<file path="src/rtl/mmio_uart_tx_pkg.sv">
// Shared register map, STATUS bit positions and TX FSM encodings for mmio_uart_tx.
// UART_TX_PARITY_EN adds the PARITY state encoding.
package mmio_uart_tx_pkg;

  localparam logic [1:0] REG_TXDATA  = 2'd0;
  localparam logic [1:0] REG_STATUS  = 2'd1;
  localparam logic [1:0] REG_BAUDDIV = 2'd2;

  localparam int unsigned ST_BUSY    = 0;
  localparam int unsigned ST_FULL    = 1;
  localparam int unsigned ST_EMPTY   = 2;
  localparam int unsigned ST_OVF     = 3;
  localparam int unsigned ST_CNT_LSB = 8;

  typedef enum logic [2:0] {
    S_IDLE   = 3'd0,
    S_START  = 3'd1,
    S_DATA   = 3'd2,
`ifdef UART_TX_PARITY_EN
    S_PARITY = 3'd3,
`endif
    S_STOP   = 3'd4
  } tx_state_e;

endpackage

</file>
<file path="src/rtl/mmio_uart_tx_if.sv">
// CPU data-memory port as seen by the UART: select, direction, word index, data.
interface mmio_uart_tx_if;
  logic        sel;
  logic        we;
  logic [1:0]  addr;
  logic [31:0] wdata;
  logic [31:0] rdata;

  modport master (output sel, we, addr, wdata, input rdata);
  modport slave  (input sel, we, addr, wdata, output rdata);
endinterface

</file>
<file path="src/rtl/uart_tx_fifo.sv">
// Synchronous TX byte FIFO; a push while full is accepted only if a pop frees a slot.
module uart_tx_fifo #(
  parameter int unsigned DEPTH = 8,
  parameter int unsigned WIDTH = 8
) (
  input  logic                       clk,
  input  logic                       rst,
  input  logic                       push,
  input  logic                       pop,
  input  logic [WIDTH-1:0]           din,
  output logic [WIDTH-1:0]           dout,
  output logic                       full,
  output logic                       empty,
  output logic [$clog2(DEPTH):0]     count
);
  localparam int unsigned AW = $clog2(DEPTH);
  localparam int unsigned CW = AW + 1;

  logic [WIDTH-1:0] mem [DEPTH];
  logic [AW-1:0]    wr_ptr, rd_ptr;
  logic [CW-1:0]    count_next;
  logic             do_push, do_pop;

  assign do_pop  = pop && !empty;
  assign do_push = push && (!full || do_pop);
  assign dout    = mem[rd_ptr];

  always_comb begin
    count_next = count;
    if (do_push && !do_pop)      count_next = count + CW'(1);
    else if (do_pop && !do_push) count_next = count - CW'(1);
  end

  always_ff @(posedge clk) begin
    if (do_push) mem[wr_ptr] <= din;
  end

  always_ff @(posedge clk or posedge rst) begin
    if (rst) begin
      wr_ptr <= '0;
      rd_ptr <= '0;
      count  <= '0;
      full   <= 1'b0;
      empty  <= 1'b1;
    end else begin
      wr_ptr <= wr_ptr + AW'(do_push);
      rd_ptr <= rd_ptr + AW'(do_pop);
      count  <= count_next;
      full   <= count_next == CW'(DEPTH);
      empty  <= count_next == '0;
    end
  end
endmodule

</file>
<file path="src/rtl/mmio_uart_tx.sv">
// Memory-mapped 8N1 UART transmitter on the CPU data-memory port.
// Define UART_TX_PARITY_EN for 8E1 framing (even parity bit after the data bits).
module mmio_uart_tx
  import mmio_uart_tx_pkg::*;
#(
  parameter int unsigned FIFO_DEPTH = 8,
  parameter int unsigned DIV_W      = 16,
  parameter int unsigned DIV_RST    = 434
) (
  input  logic          clk,
  input  logic          rst,
  mmio_uart_tx_if.slave bus,
  output logic          tx,
  output logic          tx_busy
);
  localparam int unsigned CW = $clog2(FIFO_DEPTH) + 1;

  logic             push, pop, full, empty;
  logic [7:0]       fifo_dout;
  logic [CW-1:0]    count;
  logic [DIV_W-1:0] divisor, baud_cnt;
  logic             ovf;
  tx_state_e        state;
  logic [7:0]       shift;
  logic [2:0]       bit_idx;
`ifdef UART_TX_PARITY_EN
  logic             parity;
`endif
  logic             wr, rd, bit_end, frame_end, ovf_evt, busy_next;
  logic [31:0]      status_word, rdata_next;
  logic             unused_wdata;

  assign wr        = bus.sel && bus.we;
  assign rd        = bus.sel && !bus.we;
  assign push      = wr && (bus.addr == REG_TXDATA);
  assign pop       = (state == S_IDLE) && !empty;
  assign bit_end   = baud_cnt == '0;
  assign frame_end = (state == S_STOP) && bit_end;
  assign ovf_evt   = push && full && !pop;
  // Busy as it will be after this edge, so the flop is not a cycle late.
  assign busy_next = ((state != S_IDLE) && !frame_end) || !empty || push;
  assign unused_wdata = ^bus.wdata;

  uart_tx_fifo #(.DEPTH(FIFO_DEPTH), .WIDTH(8)) u_fifo (
    .clk   (clk),
    .rst   (rst),
    .push  (push),
    .pop   (pop),
    .din   (bus.wdata[7:0]),
    .dout  (fifo_dout),
    .full  (full),
    .empty (empty),
    .count (count)
  );

  always_comb begin
    status_word                              = '0;
    status_word[ST_BUSY]                     = tx_busy;
    status_word[ST_FULL]                     = full;
    status_word[ST_EMPTY]                    = empty;
    status_word[ST_OVF]                      = ovf;
    status_word[ST_CNT_LSB +: 8]             = 8'(count);
    case (bus.addr)
      REG_STATUS:  rdata_next = status_word;
      REG_BAUDDIV: rdata_next = 32'(divisor);
      default:     rdata_next = '0;
    endcase
  end

  // Bus-visible registers.
  always_ff @(posedge clk or posedge rst) begin
    if (rst) begin
      bus.rdata <= '0;
      divisor   <= DIV_W'(DIV_RST);
      ovf       <= 1'b0;
      tx_busy   <= 1'b0;
    end else begin
      if (rd) bus.rdata <= rdata_next;
      if (wr && (bus.addr == REG_BAUDDIV))
        divisor <= (bus.wdata[DIV_W-1:0] == '0) ? DIV_W'(1) : bus.wdata[DIV_W-1:0];
      if (ovf_evt)                               ovf <= 1'b1;
      else if (rd && (bus.addr == REG_STATUS))   ovf <= 1'b0;
      tx_busy <= busy_next;
    end
  end

  // Frame sequencer; baud counter reloads at every bit boundary.
  always_ff @(posedge clk or posedge rst) begin
    if (rst) begin
      state    <= S_IDLE;
      tx       <= 1'b1;
      shift    <= '0;
      bit_idx  <= '0;
      baud_cnt <= '0;
`ifdef UART_TX_PARITY_EN
      parity   <= 1'b0;
`endif
    end else if (state == S_IDLE) begin
      if (!empty) begin
        state    <= S_START;
        tx       <= 1'b0;
        shift    <= fifo_dout;
        bit_idx  <= '0;
        baud_cnt <= divisor - DIV_W'(1);
`ifdef UART_TX_PARITY_EN
        parity   <= ^fifo_dout;
`endif
      end
    end else if (!bit_end) begin
      baud_cnt <= baud_cnt - DIV_W'(1);
    end else begin
      baud_cnt <= divisor - DIV_W'(1);
      case (state)
        S_START: begin
          state <= S_DATA;
          tx    <= shift[0];
        end
        S_DATA: begin
          if (bit_idx == 3'd7) begin
`ifdef UART_TX_PARITY_EN
            state <= S_PARITY;
            tx    <= parity;
`else
            state <= S_STOP;
            tx    <= 1'b1;
`endif
          end else begin
            bit_idx <= bit_idx + 3'd1;
            shift   <= shift >> 1;
            tx      <= shift[1];
          end
        end
`ifdef UART_TX_PARITY_EN
        S_PARITY: begin
          state <= S_STOP;
          tx    <= 1'b1;
        end
`endif
        S_STOP: begin
          state <= S_IDLE;
          tx    <= 1'b1;
        end
        default: begin
          state <= S_IDLE;
          tx    <= 1'b1;
        end
      endcase
    end
  end
endmodule

</file>
<file path="src/flat_wrapper.sv">
// flat-port wrapper written by rule: the top's interface ports become plain ports
module mmio_uart_tx_flat import mmio_uart_tx_pkg::*;
#(
  parameter int unsigned FIFO_DEPTH = 8,
  parameter int unsigned DIV_W      = 16,
  parameter int unsigned DIV_RST    = 434
)
  (clk, rst, tx, tx_busy, bus_sel, bus_we, bus_addr, bus_wdata, bus_rdata);
  mmio_uart_tx_if bus_i ();
  input  logic clk;
  input  logic rst;
  output logic tx;
  output logic tx_busy;
  input wire logic [$bits(bus_i.sel)-1:0] bus_sel;
  input wire logic [$bits(bus_i.we)-1:0] bus_we;
  input wire logic [$bits(bus_i.addr)-1:0] bus_addr;
  input wire logic [$bits(bus_i.wdata)-1:0] bus_wdata;
  output wire logic [$bits(bus_i.rdata)-1:0] bus_rdata;
  assign bus_i.sel = bus_sel;
  assign bus_i.we = bus_we;
  assign bus_i.addr = bus_addr;
  assign bus_i.wdata = bus_wdata;
  assign bus_rdata = bus_i.rdata;
  mmio_uart_tx #(.FIFO_DEPTH(FIFO_DEPTH), .DIV_W(DIV_W), .DIV_RST(DIV_RST)) u_core (.clk(clk), .rst(rst), .bus(bus_i), .tx(tx), .tx_busy(tx_busy));
endmodule
</file>
<file path="config.mk">
export PLATFORM = ihp-sg13g2
export DESIGN_NAME = mmio_uart_tx_flat
export DESIGN_NICKNAME = d
export VERILOG_FILES = /design/src/rtl/mmio_uart_tx_pkg.sv /design/src/rtl/mmio_uart_tx_if.sv /design/src/rtl/uart_tx_fifo.sv /design/src/rtl/mmio_uart_tx.sv /design/src/flat_wrapper.sv
export SDC_FILE = /design/constraint.sdc
export NUM_CORES = 1
export LEC_CHECK = 0
export ABC_AREA = 1
export BUFFER_PORTS_ARGS = -buffer_cell sg13g2_buf_1
export CORE_UTILIZATION = 59
export DETAILED_ROUTE_END_ITERATION = 16
export HOLD_SLACK_MARGIN = 0.05
export PLACE_DENSITY_LB_ADDON = 0.2
export SLEW_MARGIN = 20
export SYNTH_ARGS = -nofsm -noshare
export SYNTH_HDL_FRONTEND = slang
export SYNTH_HIERARCHICAL = 1
export SYNTH_SLANG_ARGS = --single-unit
</file>
<file path="constraint.sdc">
create_clock -name clk -period 2.2 [get_ports clk]
set_input_delay 0.11 -clock clk [delete_from_list [all_inputs] [get_ports clk]]
set_output_delay 0.11 -clock clk [all_outputs]
set_load 0.03 [all_outputs]
</file>
==> qor.txt, run 1 <==
Top cells by count, synth = nand2_1 (200), o21ai_1 (144), dfrbpq_1 (141)
Final setup fails = 0
Pins over their fanout limit = 1
Core area = 21300 µm²
CP required = 2440 ps
Uppermost layer routed = Metal5
Avg WL per Cell = 23.73 µm
Mapped Avg Cell Area = 15.29 µm²
Final worst setup slack = 144.9 ps
Die Span Y = 183.8 µm
Place WS = 140.2 ps
Final hold vios = 0
Largest cells by area after synthesis = dfrbpq_1 (53%), nand2_1 (11%), o21ai_1 (10%)
CTS H-tree depth = 5
DRT Metal2 WL = 13560 µm
Main synth FF type = dfrbpq_1
LEAKAGE = 454.1 nW
CTS tree = done
Max VDD drop = 10.41 mV
Count leader, synth = nand2_1
Failing checks = max-fanout violations
Startpoint Class = flip-flop
Post-Syn Area = 13050 µm²
Fin area = 15810 µm²
Share of cells above drive strength 1 = 6.698%
Via count = 6391
Worst r2r path cells = 13
Worst skew pair latency = 370 ps
Die area = 33760 µm²
Max cap viols = 0
Slew headroom = 82.46%
Synth top area share = 52.91%
Dpl cell area = 13890 µm²
CTS Sinks = 141
Critical Path AT = 2300 ps
Yosys warnings = 5
Largest net degree at the start of global routing = 17
Port Buffers = 39
CP Class = reg -> reg
Fmax = 486.6 MHz
Layout Nets = 1102
Mapped Cells = 854
Final Cycle Share = 93.42%
Remaining antenna violation count = 0
Post-synthesis sequential area ratio = 52.91%
Tapcells = 0
Routed WL = 25510 µm
Clk root buf = buf_8
Pwr dens = 554.9 nW/µm²
Site Rows = 38
Status = finished with violations
Gpl congestion = 0.5220
Ant. Diodes = 0
Drt via density = 5.945
#FFs+latches synth = 141
Gr usage total = 10.33%
Max Slew Vio Count = 0
Initial cell density of the core = 61.28%
Metal4 routed WL = 1273 µm
# IOs = 72
First-pass GRT wire length = 40810 µm
Total CTS buffers = 49
Grt ovf = 0
Area Growth Syn to Fin = 21.07%
Skew final = 6.242 ps
Slew @ Worst Pin = 439.7 ps
Worst Setup End Kind = flip-flop
Metal3 wire len = 10620 µm
Router iterations before antenna repair = 5
Clock slew at reported path FFs = 30 ps
Max FO, Critical Path = 8
Die X = 183.8 µm
Dpl hpwl = 18460 µm
Antenna violations before repair = 0
Worst Hold Class = in -> async
Initial DRC Count = 466
Synth cell types = 31
Maximum root-to-sink buffer count = 3
Synth area leader = dfrbpq_1
Fin crit period = 2055 ps
Vias in the first global route = 6408
Residual DRC = 0
Util after Layout = 74.19%
## path summary, 6_finish.rpt
path	start	slack, ps	to
worst max-delay path	u_core/baud_cnt[0]$_DFFE_PP0P_	140	u_core/shift[5]$_DFFE_PP0P_
worst min-delay path	rst	80	u_core/bus.rdata[0]$_DFFE_PP0P_
worst max register to register	u_core/baud_cnt[0]$_DFFE_PP0P_	140	u_core/shift[5]$_DFFE_PP0P_
worst min register to register	u_core/u_fifo/rd_ptr[0]$_DFF_PP0_	280	u_core/u_fifo/rd_ptr[0]$_DFF_PP0_
max in group asynchronous	rst	1410	u_core/baud_cnt[11]$_DFFE_PP0P_
min in group clk	bus_addr[0]	90	u_core/ovf$_DFFE_PP0P_
## cell type report
class / instances / area, µm²
Sequential cell: 141 / 6907
Multi-Input combinational cell: 573 / 5137
Clock inverter: 13 / 70.76
Timing Repair Buffer: 136 / 1152
Fill cell: 935 / 5499
Tie cell: 80 / 580.6
Clock buffer: 49 / 1504
Inverter: 83 / 453.6
## metal layers
layer	global-route usage (%)	up-vias
Metal4	0.3586	9
Metal2	27.04	2900
Metal1	-	3244
Metal3	15.26	238
Metal5	0	-
## worst max-delay path: stages, from the launching register on
cell and delay, ps:
dfrbpq_1 210, nor2_2 110, nand3_1 150, nor3_2 190
nand3_1 160, nor3_2 110, nand3_1 170, nor3_2 130
nand3_1 150, nand2_2 120, nand3_1 110, buf_1 180
nand2_1 70, nand2_1 70
## kinds of logic (layout without fill, tap and decap cells)
family	after synthesis	count (layout)	synth area share, %
buffers and inverters	138	281	7.686
AOI/OAI and AO/OA	175	175	12.24
DFF	141	141	52.91
xor gates and xnor gates	26	26	2.891
and+or+nand+nor	358	358	22.21
other	2	80	0.1112
muxes	14	14	1.946
## cells in the final DEF, fill, tap and decap left out, types with 3 or more instances in the layout
cell / instances
a22oi_1: 3
tiehi: 64
xor2_1: 6
nand2_1: 200
buf_8: 33
nand3_1: 53
o21ai_1: 144
nor4_1: 4
buf_16: 16
nor3_2: 4
nand4_1: 14
a21oi_1: 27
dfrbpq_1: 141
inv_1: 95
xnor2_1: 20
buf_1: 117
mux2_1: 14
dlygate4sd3_1: 18
tielo: 16
nand2_2: 12
nor2_1: 43
nor3_1: 10
nor2_2: 3
nor2b_1: 10
## repair_timing
item / in CTS / in global routing
resized for setup: 0 / 1
setup buffers: 0 / 5
hold buffers: 18 / 0
hold endpoints to repair: 18 / 0
endpoints found under the setup margin: 0 / 16
## report_power, final
part | internal (W) | switching (W) | total [W]
logic | 0.000427 | 0.000622 | 0.00105
clock network | 0.00217 | 0.000931 | 0.00310
registers | 0.00434 | 0.000279 | 0.00462
## registers in the layout, indices dropped and copies added (netlist names), 3 cells and up
signal                flops
u_core/u_fifo/mem        64
u_core/baud_cnt          16
u_core/bus.rdata         16
u_core/divisor           16
u_core/shift              8
u_core/u_fifo/count       4
u_core/bit_idx            3
u_core/state              3
u_core/u_fifo/rd_ptr      3
u_core/u_fifo/wr_ptr      3
## metrics by stage
stage / power, W / std cells / hold WS, ps / setup TNS (ps)
6_report: 0.008770 / 1075 / 82.14 / 0
5_1_grt: 0.009090 / 1075 / 75.74 / -0.2687
4_1_cts: 0.008750 / 1070 / 54.71 / 0
3_5_place_dp: 0.005629 / 990 / 279.1 / 0
3_3_place_gp: 0.005546 / 990 / 273.3 / 0
2_1_floorplan: 0.005337 / 932 / 182.2 / 0
Power figures use the tool's default switching activity.
==> run 2, diff against run 1 <==
- ABC_AREA: 1 -> 0
- SYNTH_HIERARCHICAL: 1 -> unset
==> run 2 against run 1 <==
  * The run still ends with max-fanout violations unresolved
  * Clock power about the same
  * Combinational power increased by 20%
  * Hold slack got worse by 6.9 ps
  * Via count is 15% lower
  * Final cell count down 23%
  * Critical path type unchanged
  * Area after synthesis shrank 2.1%
==> qor.txt, run 2 <==
Via count = 5436 (was 6391)
Grt ovf = 0 (unchanged)
Site Rows = 38 (unchanged)
Drt via density = 6.526 (was 5.945)
Skew final = 5.471 ps (was 6.242 ps)
Slew @ Worst Pin = 481.8 ps (was 439.7 ps)
Max cap viols = 0 (unchanged)
Max reg flops = 64 (unchanged)
Resized cells post-CTS = 0 (unchanged)
Post-Syn Area = 12780 µm² (was 13050 µm²)
Main synth FF type = dfrbpq_1 (unchanged)
Pwr dens = 602.2 nW/µm² (was 554.9 nW/µm²)
Worst Setup End Kind = flip-flop (unchanged)
RR Endpoint = u_core.u_fifo.mem[6][7]$_DFFE_PP_ (was u_core/shift[5]$_DFFE_PP0P_)
Post-CTS setup buffers = 0 (unchanged)
Final Cycle Share = 80.57% (was 93.42%)
Final hold vios = 0 (unchanged)
First-pass GRT wire length = 38730 µm (was 40810 µm)
CP Capture Point = u_core.u_fifo.mem[6][7]$_DFFE_PP_ (was u_core/shift[5]$_DFFE_PP0P_)
Initial cell density of the core = 60.59% (was 61.28%)
Mapped Avg Cell Area = 19.76 µm² (was 15.29 µm²)
Worst r2r path cells = 6 (was 13)
Avg WL per Cell = 28.98 µm (was 23.73 µm)
Die Span Y = 182.2 µm (was 183.8 µm)
Port Buffers = 39 (unchanged)
Slowest CP cell = o21ai_1 (was dfrbpq_1)
Mapped Cells = 647 (was 854)
Final setup fails = 0 (unchanged)
Antenna violations before repair = 0 (unchanged)
Router iterations before antenna repair = 5 (unchanged)
Most common cell after layout, fill and taps aside = dfrbpq_1 (was nand2_1)
Die X = 182.2 µm (was 183.8 µm)
Pins over their fanout limit = 1 (unchanged)
Critical Path AT = 2020 ps (was 2300 ps)
Synth top area share = 54.04% (was 52.91%)
Crit path max-delay family = simple AND/OR/NAND/NOR gates (unchanged)
Layout Nets = 860 (was 1102)
Startpoint Class = flip-flop (unchanged)
Reg2reg start = u_core.state[0]$_DFFE_PP0P_ (was u_core/baud_cnt[0]$_DFFE_PP0P_)
Clock slew at reported path FFs = 30 ps (about the same)
Ant. Diodes = 0 (unchanged)
Slew headroom = 80.79% (was 82.46%)
Synth cell types = 34 (was 31)
Initial DRC Count = 368 (was 466)
CTS H-tree depth = 5 (unchanged)
Max VDD drop = 7.432 mV (was 10.41 mV)
Critical Path Max Stage Delay = 330 ps (was 210 ps)
Routed WL = 24140 µm (was 25510 µm)
Remaining antenna violation count = 0 (unchanged)
Max Slew Vio Count = 0 (unchanged)
CP required = 2450 ps (was 2440 ps)
Failing checks = max-fanout violations (unchanged)
Unrepaired setup endpoints after global routing = no
Clk root buf = buf_8 (unchanged)
# IOs = 72 (unchanged)
Area Growth Syn to Fin = 20.20% (was 21.07%)
Sequential cell area = 6907 µm² (unchanged)
Critical path buffers and inverters = 1 (unchanged)
Vias in the first global route = 5611 (was 6408)
Top cells by count, synth = dfrbpq_1 (141), mux2_1 (83), buf_1 (52) (was nand2_1 (200), o21ai_1 (144), dfrbpq_1 (141))
#FFs+latches synth = 141 (unchanged)
Share of cells above drive strength 1 = 6.363% (was 6.698%)
Maximum root-to-sink buffer count = 3 (unchanged)
Post-synthesis sequential area ratio = 54.04% (was 52.91%)
Largest net degree at the start of global routing = 17 (unchanged)
Max FO, Critical Path = 8 (unchanged)
Crit. Startpoint = u_core.state[0]$_DFFE_PP0P_ (was u_core/baud_cnt[0]$_DFFE_PP0P_)
Biggest register = u_core.u_fifo.mem (was u_core/u_fifo/mem)
CTS Sinks = 141 (unchanged)
Gr usage total = 10.15% (was 10.33%)
Dpl hpwl = 17570 µm (was 18460 µm)
Residual DRC = 0 (unchanged)
CP Class = reg -> reg (unchanged)
Worst skew pair latency = 370 ps (about the same)
Synth area leader = dfrbpq_1 (unchanged)
Worst Hold Class = in -> reg (was in -> async)
Largest cells by area after synthesis = dfrbpq_1 (54%), mux2_1 (12%), mux4_1 (4.8%) (was dfrbpq_1 (53%), nand2_1 (11%), o21ai_1 (10%))
# fillers = 867 (was 935)
Tot Pwr = 0.009252 W (was 0.008770 W)
Post-route setup TNS = 0 ps (unchanged)
R2R Setup Slk = 430 ps (was 140 ps)
Status = finished with violations (unchanged)
Gpl congestion = 0.4827 (was 0.5220)
Most frequent cells in the layout = dfrbpq_1 (141), buf_1 (93), mux2_1 (83) (was nand2_1 (200), o21ai_1 (144), dfrbpq_1 (141))
Total CTS buffers = 49 (unchanged)
Die area = 33190 µm² (was 33760 µm²)
Fmax = 564.2 MHz (was 486.6 MHz)
LEAKAGE = 477.3 nW (was 454.1 nW)
Hold-fix buffers at CTS = 19 (was 18)
Critical path, cell by cell = or3_1 -> o21ai_1 -> nand3b_1 -> nor3_1 -> buf_1 -> mux2_1 (was nor2_2 -> nand3_1 -> nor3_2 -> nand3_1 -> nor3_2 -> nand3_1 -> nor3_2 -> nand3_1 -> nand2_2 -> nand3_1 -> buf_1 -> nand2_1 -> nand2_1)
Core area = 21100 µm² (was 21300 µm²)
CTS tree = done (unchanged)
Yosys warnings = 1 (was 5)
Fin crit period = 1773 ps (was 2055 ps)
Area occupied by multi-input gates = 5167 µm² (was 5137 µm²)
Stages on the worst setup path = 6 (was 13)
Count leader, synth = dfrbpq_1 (was nand2_1)
Tapcells = 0 (unchanged)
[run 2: cell count changes in the layout (fill, tap and decap cells not counted), sizes merged, moves of 24 or more]
cell   change
inv       -59
mux2      +69
nand2    -167
nand3     -31
nor2      -24
o21ai     -97
[run 2: power breakdown]
| group | internal, W | switching, W | total (W) |
|---|---|---|---|
| Sequential | 0.00448 | 0.000397 | 0.00488 |
| Combinational | 0.000695 | 0.000567 | 0.00126 |
| Clock | 0.00217 | 0.000940 | 0.00311 |
| Total | 0.00735 | 0.00190 | 0.00925 |
[run 2: per-stage QoR]
stage	worst slack, ps	utilization, %	area [µm²]	std cells	hold slack (ps)
after floorplan	544.3	-	13350	725	191.7
after global placement	518.4	63.89	13480	752	273.8
after detailed placement	447.9	63.89	13480	752	277.7
after CTS	433.7	72.82	15360	833	52.01
after global routing	286.6	72.82	15360	833	69.64
final	427.5	72.82	15360	833	75.22
[run 2: cell type report]
cell class                 instances  area share (%)
multi-input combinational        412           33.63
tie                               80           3.779
sequential                       141           44.96
timing repair buffer             114           6.530
clock buffer                      49           9.790
inverter                          24          0.8503
clock inverter                    13          0.4606
[run 2: kinds of logic (layout without fill, tap and decap cells)]
group,count (synthesis),in the layout,synth area share (%)
mux,99,99,16.55
compound gates,110,110,8.582
flops,141,141,54.04
buf+inv,92,200,5.423
simple gates,183,183,13.02
xor+xnor,20,20,2.271
other cells,2,80,0.1136
[run 2: worst min-delay path: stages]
cell and delay [ps]:
buf_1 70, nor2b_1 80, a22oi_1 90, o21ai_1 60
[run 2: per-layer routing]
metal	wire (µm)	vias up	global-route usage, %
Metal5	0	-	0
Metal3	9904	196	14.77
Metal2	13280	2538	27.12
Metal1	-	2702	-
Metal4	954	0	0.1486
[run 2: worst min-delay path by stage]
stage	slack, ps	endpoint	start	cells after the start
2_1_floorplan	190	u_core.divisor[8]$_DFFE_PP1P_	bus_wdata[8]	1
3_3_place_gp	270	u_core.bus.rdata[3]$_DFFE_PP0P_	u_core.bus.rdata[3]$_DFFE_PP0P_	2
3_5_place_dp	280	u_core.bus.rdata[3]$_DFFE_PP0P_	u_core.bus.rdata[3]$_DFFE_PP0P_	2
4_1_cts	50	u_core.bus.rdata[3]$_DFFE_PP0P_	bus_addr[0]	4
5_1_grt	70	u_core.bus.rdata[3]$_DFFE_PP0P_	bus_addr[0]	4
6_report	80	u_core.bus.rdata[3]$_DFFE_PP0P_	bus_addr[0]	4
